--- src/rtl/program_loader.sv ---
// Boot-time program loader: packs a big-endian byte stream into 32-bit words,
// writes them sequentially from address 0 and holds the CPU in reset until done.
module program_loader #(
   parameter int MEMORY_DEPTH = 32
) (
   input  logic        clk,
   input  logic        reset,
   input  logic        start_i,
   input  logic [15:0] length_i,
   input  logic        byte_valid_i,
   input  logic [7:0]  byte_i,
   output logic        byte_ready_o,
   output logic        mem_write_o,
   output logic [31:0] mem_address_o,
   output logic [31:0] mem_data_o,
   output logic        cpu_hold_o,
   output logic        busy_o,
   output logic        done_o,
   output logic        error_o
);

   localparam int IDX_W = $clog2(MEMORY_DEPTH + 1);

   typedef enum logic [2:0] {
      IDLE,
      LOAD,
      WRITE,
      DONE,
      ERROR
   } state_t;

   state_t            state;
   state_t            state_next;
   logic [IDX_W-1:0]  word_index;
   logic [1:0]        byte_count;
   logic [15:0]       length;
   logic [23:0]       partial;
   logic [15:0]       index_ext;
   logic              accept;
   logic              start_ok;

   assign index_ext = {{(16 - IDX_W){1'b0}}, word_index};
   assign accept    = (state == LOAD) && byte_valid_i;
   assign start_ok  = start_i && ((state == IDLE) || (state == DONE) || (state == ERROR));

   assign byte_ready_o = (state == LOAD);
   assign mem_write_o  = (state == WRITE);
   assign busy_o       = (state == LOAD) || (state == WRITE);
   assign cpu_hold_o   = (state != DONE);
   assign done_o       = (state == DONE);
   assign error_o      = (state == ERROR);

   always_comb begin
      state_next = state;
      case (state)
         IDLE, DONE, ERROR: begin
            if (start_i) begin
               if (length_i == 16'd0)
                  state_next = DONE;
               else if (length_i > 16'(MEMORY_DEPTH))
                  state_next = ERROR;
               else
                  state_next = LOAD;
            end
         end
         LOAD: begin
            if (accept && (byte_count == 2'd3))
               state_next = WRITE;
         end
         WRITE: begin
            if ((index_ext + 16'd1) == length)
               state_next = DONE;
            else
               state_next = LOAD;
         end
         default: state_next = IDLE;
      endcase
   end

   // The output word and address are captured with the 4th byte so they are
   // already stable for the single WRITE cycle and then simply hold.
   always_ff @(posedge clk or negedge reset) begin
      if (!reset) begin
         state         <= IDLE;
         word_index    <= '0;
         byte_count    <= 2'd0;
         length        <= 16'd0;
         partial       <= 24'd0;
         mem_address_o <= 32'd0;
         mem_data_o    <= 32'd0;
      end else begin
         state <= state_next;
         if (start_ok) begin
            length     <= length_i;
            word_index <= '0;
            byte_count <= 2'd0;
         end
         if (accept) begin
            byte_count <= byte_count + 2'd1;
            case (byte_count)
               2'd0: partial[23:16] <= byte_i;
               2'd1: partial[15:8]  <= byte_i;
               2'd2: partial[7:0]   <= byte_i;
               default: begin
                  mem_data_o    <= {partial, byte_i};
                  mem_address_o <= {{(30 - IDX_W){1'b0}}, word_index, 2'b00};
               end
            endcase
         end
         if (state == WRITE)
            word_index <= word_index + 1'b1;
      end
   end

endmodule

--- config.mk ---
export PLATFORM = ihp-sg13g2
export DESIGN_NAME = program_loader
export DESIGN_NICKNAME = d
export VERILOG_FILES = /design/src/rtl/program_loader.sv
export SDC_FILE = /design/constraint.sdc
export NUM_CORES = 1
export LEC_CHECK = 0
export BUFFER_PORTS_ARGS = -buffer_cell sg13g2_buf_2
export CAP_MARGIN = 20
export CELL_PAD_IN_SITES_DETAIL_PLACEMENT = 0
export CELL_PAD_IN_SITES_GLOBAL_PLACEMENT = 2
export CORE_UTILIZATION = 30
export CTS_BUF_LIST = sg13g2_buf_8
export DETAILED_ROUTE_END_ITERATION = 7
export PLACE_DENSITY = 0.68
export SLEW_MARGIN = 5
export SYNTH_ARGS = -nofsm -noshare
export SYNTH_HDL_FRONTEND = slang
export SYNTH_SLANG_ARGS = --single-unit
--- constraint.sdc ---
create_clock -name clk -period 1.9 [get_ports clk]
set_input_delay 0.38 -clock clk [delete_from_list [all_inputs] [get_ports clk]]
set_output_delay 0.38 -clock clk [all_outputs]
set_load 0.05 [all_outputs]
==> flow_summary.toml, run 1 <==
[sta]
fin_crit_ns = 1.57
slew_violations = 0
post-route-period-util_pct = 82.6
max_freq_mhz = 638
hold_violations = 0
drv_fanout = 1
relSlewSlack_pct = 82.5
tightest_slew_ns = 0.438
holdWs_ns = 0.314
finalSetupTns_ns = 0
skew_ns = 0.00739
finalSetupViolCount = 0
rsz0062_at_grt = "false"

[cells_and_area]
syn2layout_area_growth_pct = 16.7
diodes = 0
drive_above_1_share_pct = 23.9
final_util_pct = 35.8
final_cells = 418
fillerInstances = 1467
nNetsFinal = 441

[synthesis]
synth_top_cell_area_share_pct = 61.2
synthTopCellsByArea = "dfrbpq_1 61%, mux2_1 20%, buf_1 2.9%"
ys_seq_area_share_pct = 61.2
syn_avg_cell_area_um2 = 23.4
synth_cells = 305
yosysTopAreaCell = "dfrbpq_1"
synth_cell_types = 34
syn_area_mm2 = 0.00712
ys_ff_latch = 89
yosys_warnings = 1

[placement]
hpwlAfterDp_mm = 9.80
port_buffers = 71
gp_congestion = 0.523
dp.cells = 394

[detailed_routing]
ant_nets = 0
wl_mm = 12.4
vias = 2373
routedWlPerCell_um = 29.7
drt_first_pass_iters = 4
dr.first_iter.drc_count = 92
drc = 0
vias_per_cell = 5.68

[setup_path]
cp-end-kind = "output pin"
r2r-end = "partial[7]$_DFFE_PN0P_"
crit_fanout = 8
reg2reg_setup_slack_ns = 0.55
crit_start = "state[1]$_DFFE_PN0P_"
cp.required_ns = 1.52
path_class = "flip-flop to output pin"
cpMaxStageDelayCell = "dfrbpq_1"
crit_path_cell_trace = "inv_1 -> or3_2 -> inv_1 -> buf_2"
cp.arrival_ns = 1.19
worst-r2r-cell-count = 5
endpoint = "mem_write_o"
cp-start-kind = "flip-flop"
slowest_delay_ns = 0.26
cpMostUsedCell = "inv_1"
timing.rr.start = "state[2]$_DFFE_PN0P_"

[worst_hold_path]
min-delay-path-class = "flip-flop to flip-flop"
min_path_cells = 1

[pwr]
finalPower_mw = 5.75
leakagePower_nw = 976
power.density_mw_per_mm2 = 692
max-vdd-ir-drop_mv = 3.89

[floorplanning]
rows = 40
fp.dieH_um = 189
die_x_um = 189
tap_cells = 0
core_area_mm2 = 0.0232
ioPinCount = 98
die_area_mm2 = 0.0358
start_util_pct = 30.7

[clock_network]
clk_path_buf_depth = 2
postCtsResizedCells = 0
postCtsSetupRepairBufs = 0
ctsHoldBuffers = 0
insertion_delay_ns = 0.23
h-tree-depth = 4
cts-root-buf = "buf_8"
clk_pin_slew_ns = 0.03
cts-buffers-inserted = 17
clock-sinks = 89
cts_tree = "built"

[grt]
grt_overflow_total = 0
grt_pass1_wl_mm = 19.3
first_global_vias = 2709
track_usage_pct = 4.82
grt_max_degree = 17
antenna_found_initial = 0

[status]
violations = "max-fanout violations"
outcome = "finished, violations left"

[run]
cap_violations = 0
worst min path at each step:
stage	startpoint	to	slack, ns
after detailed placement	partial[14]$_DFFE_PN0P_	mem_data_o[22]$_DFFE_PN0P_	0.31
final	mem_data_o[30]$_DFFE_PN0P_	mem_data_o[30]$_DFFE_PN0P_	0.31
after CTS	partial[18]$_DFFE_PN0P_	mem_data_o[26]$_DFFE_PN0P_	0.32
after floorplan	length[9]$_DFFE_PN0P_	length[9]$_DFFE_PN0P_	0.30
after global placement	partial[9]$_DFFE_PN0P_	mem_data_o[17]$_DFFE_PN0P_	0.31
after global routing	partial[8]$_DFFE_PN0P_	mem_data_o[16]$_DFFE_PN0P_	0.31
layout make-up:
cell class,instances,area (µm²),area share [%]
Clock buffer,17,401,4.83
Clock inverter,7,38.1,0.459
Inverter,8,43.5,0.524
Multi-Input combinational cell,172,2430,29.2
Sequential cell,89,4360,52.5
Tie cell,26,189,2.27
Timing Repair Buffer,99,853,10.3
critical path: cells and delay by family, from the launching register on:
kind	cells	cell delay, ns
flip-flops	1	0.26
buffers and inverters	3	0.45
AND/OR/NAND/NOR	1	0.24
placed cells by master, fill, tap and decap left out, drive strengths merged, types with 4 or more instances in the layout:
| cell type | count |
|---|---|
| inv | 15 |
| nor3 | 6 |
| nand2 | 10 |
| a21oi | 4 |
| o21ai | 14 |
| nand2b | 4 |
| tielo | 26 |
| mux2 | 79 |
| dfrbpq | 89 |
| nand3b | 4 |
| or2 | 5 |
| nor2 | 10 |
| xnor2 | 5 |
| buf | 116 |
| or4 | 4 |
stage by stage:
stage | setup WS [ns] | cell area, µm²
floorplan | 0.444 | 7300
global placement | 0.499 | 7870
detailed placement | 0.475 | 7870
CTS | 0.297 | 8310
global route | 0.203 | 8310
finish | 0.332 | 8310
logic make-up after synthesis:
family | share of synthesized area, %
buffers and inverters | 4.64
muxes | 20.1
AOI/OAI and AO/OA | 3.41
and+or+nand+nor | 8.89
DFF | 61.2
other | 0.102
xor gates and xnor gates | 1.63
cell usage after synthesis, drive strengths merged:
master	count
inv	8
buf	35
nor2b	3
or4	4
a21oi	4
or2	5
xor2	3
or3	1
mux2	79
tielo	1
nand4	2
a21o	2
nand3b	4
nand2	10
xnor2	5
a22oi	1
nor4	3
nor3	6
dfrbpq	89
nand3	3
a221oi	3
nor2	10
nand2b	4
o21ai	14
and2	3
and4	3
metal layers:
metal / GRT usage, % / routed length [µm] / up-vias
Metal1: - / - / 1309
Metal2: 11.0 / 6240 / 1056
Metal3: 8.49 / 6140 / 8
Metal4: 0 / 40 / 0
Metal5: 0 / 0 / -
power breakdown:
part | internal (mW) | switching [mW]
Clock | 0.662 | 0.474
Sequential | 3.27 | 0.231
Combinational | 0.518 | 0.588
Total | 4.45 | 1.29
registers in the layout, indices dropped and copies added (netlist names):
name and flops:
word_index 6, state 3, partial 24, mem_address_o 6, mem_data_o 32, length 16, byte_count 2
No activity file was read; power rests on OpenSTA's default activity.
==> run 2, diff against run 1 <==
--- a/config.mk
+++ b/config.mk
@@ -5,6 +5,7 @@
 export SDC_FILE = /design/constraint.sdc
 export NUM_CORES = 1
 export LEC_CHECK = 0
+export ABC_AREA = 1
 export BUFFER_PORTS_ARGS = -buffer_cell sg13g2_buf_2
 export CAP_MARGIN = 20
 export CELL_PAD_IN_SITES_DETAIL_PLACEMENT = 0
@@ -12,7 +13,7 @@
 export CORE_UTILIZATION = 30
 export CTS_BUF_LIST = sg13g2_buf_8
 export DETAILED_ROUTE_END_ITERATION = 7
-export PLACE_DENSITY = 0.68
+export PLACE_DENSITY = 0.74
 export SLEW_MARGIN = 5
 export SYNTH_ARGS = -nofsm -noshare
 export SYNTH_HDL_FRONTEND = slang
==> constraint.sdc (replaced) <==
create_clock -name clk -period 1.4 [get_ports clk]
set_input_delay 0.28 -clock clk [delete_from_list [all_inputs] [get_ports clk]]
set_output_delay 0.28 -clock clk [all_outputs]
set_load 0.05 [all_outputs]
==> flow_summary.toml, run 2 <==
[status]
outcome = "finished, violations left"
violations = "max-fanout violations"

[synthesis]
synth_cells = 384
syn_area_mm2 = 0.00711
ys.flop_type = "dfrbpq_1"
yosys_warnings = 1
synthTopCellsByArea = "dfrbpq_1 61%, mux2_1 8.4%, nand2_1 6.6%"
yosysTopAreaCell = "dfrbpq_1"
synth_cell_types = 28
synth_top_cell_area_share_pct = 61.3
post-synth-top-count-cell = "dfrbpq_1"
ys_ff_latch = 89
synth_top_cells_by_count = "89 x dfrbpq_1, 65 x nand2_1, 48 x o21ai_1, 33 x mux2_1, 31 x inv_1"
syn_avg_cell_area_um2 = 18.5
ys_seq_area_share_pct = 61.3

[cells_and_area]
drive_above_1_share_pct = 21.2
finalInstanceArea_mm2 = 0.00835
top_register = "mem_data_o"
final_cells = 504
reg_top3 = "mem_data_o (32), partial (24), length (16)"
syn2layout_area_growth_pct = 17.4
seq_area_mm2 = 0.00436
diodes = 0
final_util_pct = 35.9
nNetsFinal = 527
final_cell_mix = "89 x dfrbpq_1, 76 x buf_2, 65 x nand2_1"
final_common_cell = "dfrbpq_1"
multiInputGateArea_mm2 = 0.00218
largest_reg_flops = 32
fillerInstances = 1490

[sta]
max_freq_mhz = 784
holdWs_ns = 0.229
rsz0062_at_grt = "false"
relSlewSlack_pct = 88.3
fin_crit_ns = 1.28
finalSetupTns_ns = 0
finalSetupViolCount = 0
drv_fanout = 1
slew_violations = 0
timing.final.ws_setup_ns = 0.124
post-route-period-util_pct = 91.1
tightest_slew_ns = 0.294
hold_violations = 0
skew_ns = 0.00430

[grt]
grt_pass1_wl_mm = 20.5
first_global_vias = 3107
grt_max_degree = 17
track_usage_pct = 5.04
grt_overflow_total = 0
antenna_found_initial = 0

[setup_path]
crit_path_cell_trace = "nand3_1 -> inv_1 -> buf_2"
cp.required_ns = 1.12
cp-start-kind = "flip-flop"
cp.arrival_ns = 1.00
cpMaxStageDelayCell = "dfrbpq_1"
cp-end-kind = "output pin"
path_class = "flip-flop to output pin"
slowest_delay_ns = 0.23
crit_fanout = 6

[detailed_routing]
drt_first_pass_iters = 4
vias = 2731
drc = 0
ant_nets = 0
wl_mm = 13.1
routedWlPerCell_um = 25.9
dr.first_iter.drc_count = 98
vias_per_cell = 5.42

[floorplanning]
tap_cells = 0
rows = 40
fp.dieH_um = 189
die_x_um = 189
core_area_mm2 = 0.0232
die_area_mm2 = 0.0357
start_util_pct = 30.6
ioPinCount = 98

[clock_network]
cts-root-buf = "buf_8"
clock-sinks = 89
insertion_delay_ns = 0.23
clk_path_buf_depth = 2
postCtsResizedCells = 0
postCtsSetupRepairBufs = 0
ctsHoldBuffers = 0
cts_tree = "built"
cts-buffers-inserted = 17
h-tree-depth = 4
clk_pin_slew_ns = 0.03

[placement]
gp_congestion = 0.528
dp.cells = 480
placed_area_mm2 = 0.00791
port_buffers = 71
dpl_worst_slack_ns = 0.145
hpwlAfterDp_mm = 10.4

[run]
cap_violations = 0

[pwr]
max-vdd-ir-drop_mv = 16.6
finalPower_mw = 7.80
leakagePower_nw = 969
power.density_mw_per_mm2 = 934

[worst_hold_path]
min-delay-path-class = "input port to flip-flop"
run 2: cell count changes in the layout (fill, tap and decap cells not counted), moves of 7 or more:
cell | previous run | this run
inv_1 | 15 | 38
mux2_1 | 79 | 33
nor2_1 | 8 | 19
nand3_1 | 3 | 17
a21oi_1 | 4 | 11
nand2_1 | 9 | 65
o21ai_1 | 14 | 48
buf_1 | 25 | 32
run 2: layout make-up:
class / count / share of cell area (%)
clock buffers: 17 / 4.80
clock inverters: 7 / 0.456
inverters: 33 / 2.20
multi-input cells: 219 / 26.1
flip-flops and latches: 89 / 52.2
tie cells: 26 / 2.26
repair buffers: 113 / 11.9
run 2: routing by layer:
layer   track usage (%)  up-vias  routed length, µm
Metal5                0        -                  0
Metal4            0.112        0                140
Metal3             9.12       13               6520
Metal2             11.1     1211               6390
Metal1                -     1507                  -
run 2: final timing paths:
check | startpoint | depth (start not counted) | slack [ns] | endpoint
max | state[1]$_DFFE_PN0P_ | 3 | 0.12 | mem_write_o
min | length_i[4] | 3 | 0.23 | length[4]$_DFFE_PN0P_
max reg2reg | state[0]$_DFFE_PN0P_ | 8 | 0.17 | mem_data_o[16]$_DFFE_PN0P_
min reg2reg | mem_data_o[0]$_DFFE_PN0P_ | 2 | 0.29 | mem_data_o[0]$_DFFE_PN0P_
max in group asynchronous | reset | 3 | 0.66 | partial[2]$_DFFE_PN0P_
min in group asynchronous | reset | 1 | 0.28 | partial[22]$_DFFE_PN0P_
run 2: kinds of logic after synthesis:
family,after synthesis,synth area share (%)
compound gates,60,7.68
other cells,1,0.102
mux,33,8.42
simple gates,123,14.0
xor+xnor,3,0.613
flops,89,61.3
buf+inv,75,7.86
run 2: power by group:
part / switching [mW] / internal (mW) / total (mW)
registers: 0.273 / 4.43 / 4.70
logic: 0.992 / 0.557 / 1.55
clock network: 0.645 / 0.899 / 1.54
total: 1.91 / 5.88 / 7.80
run 2: worst max-delay path, delay by kind of cell, from the launching register on:
family / cells / cell delay (ns)
buf+inv: 2 / 0.31
flops: 1 / 0.23
simple gates: 1 / 0.22
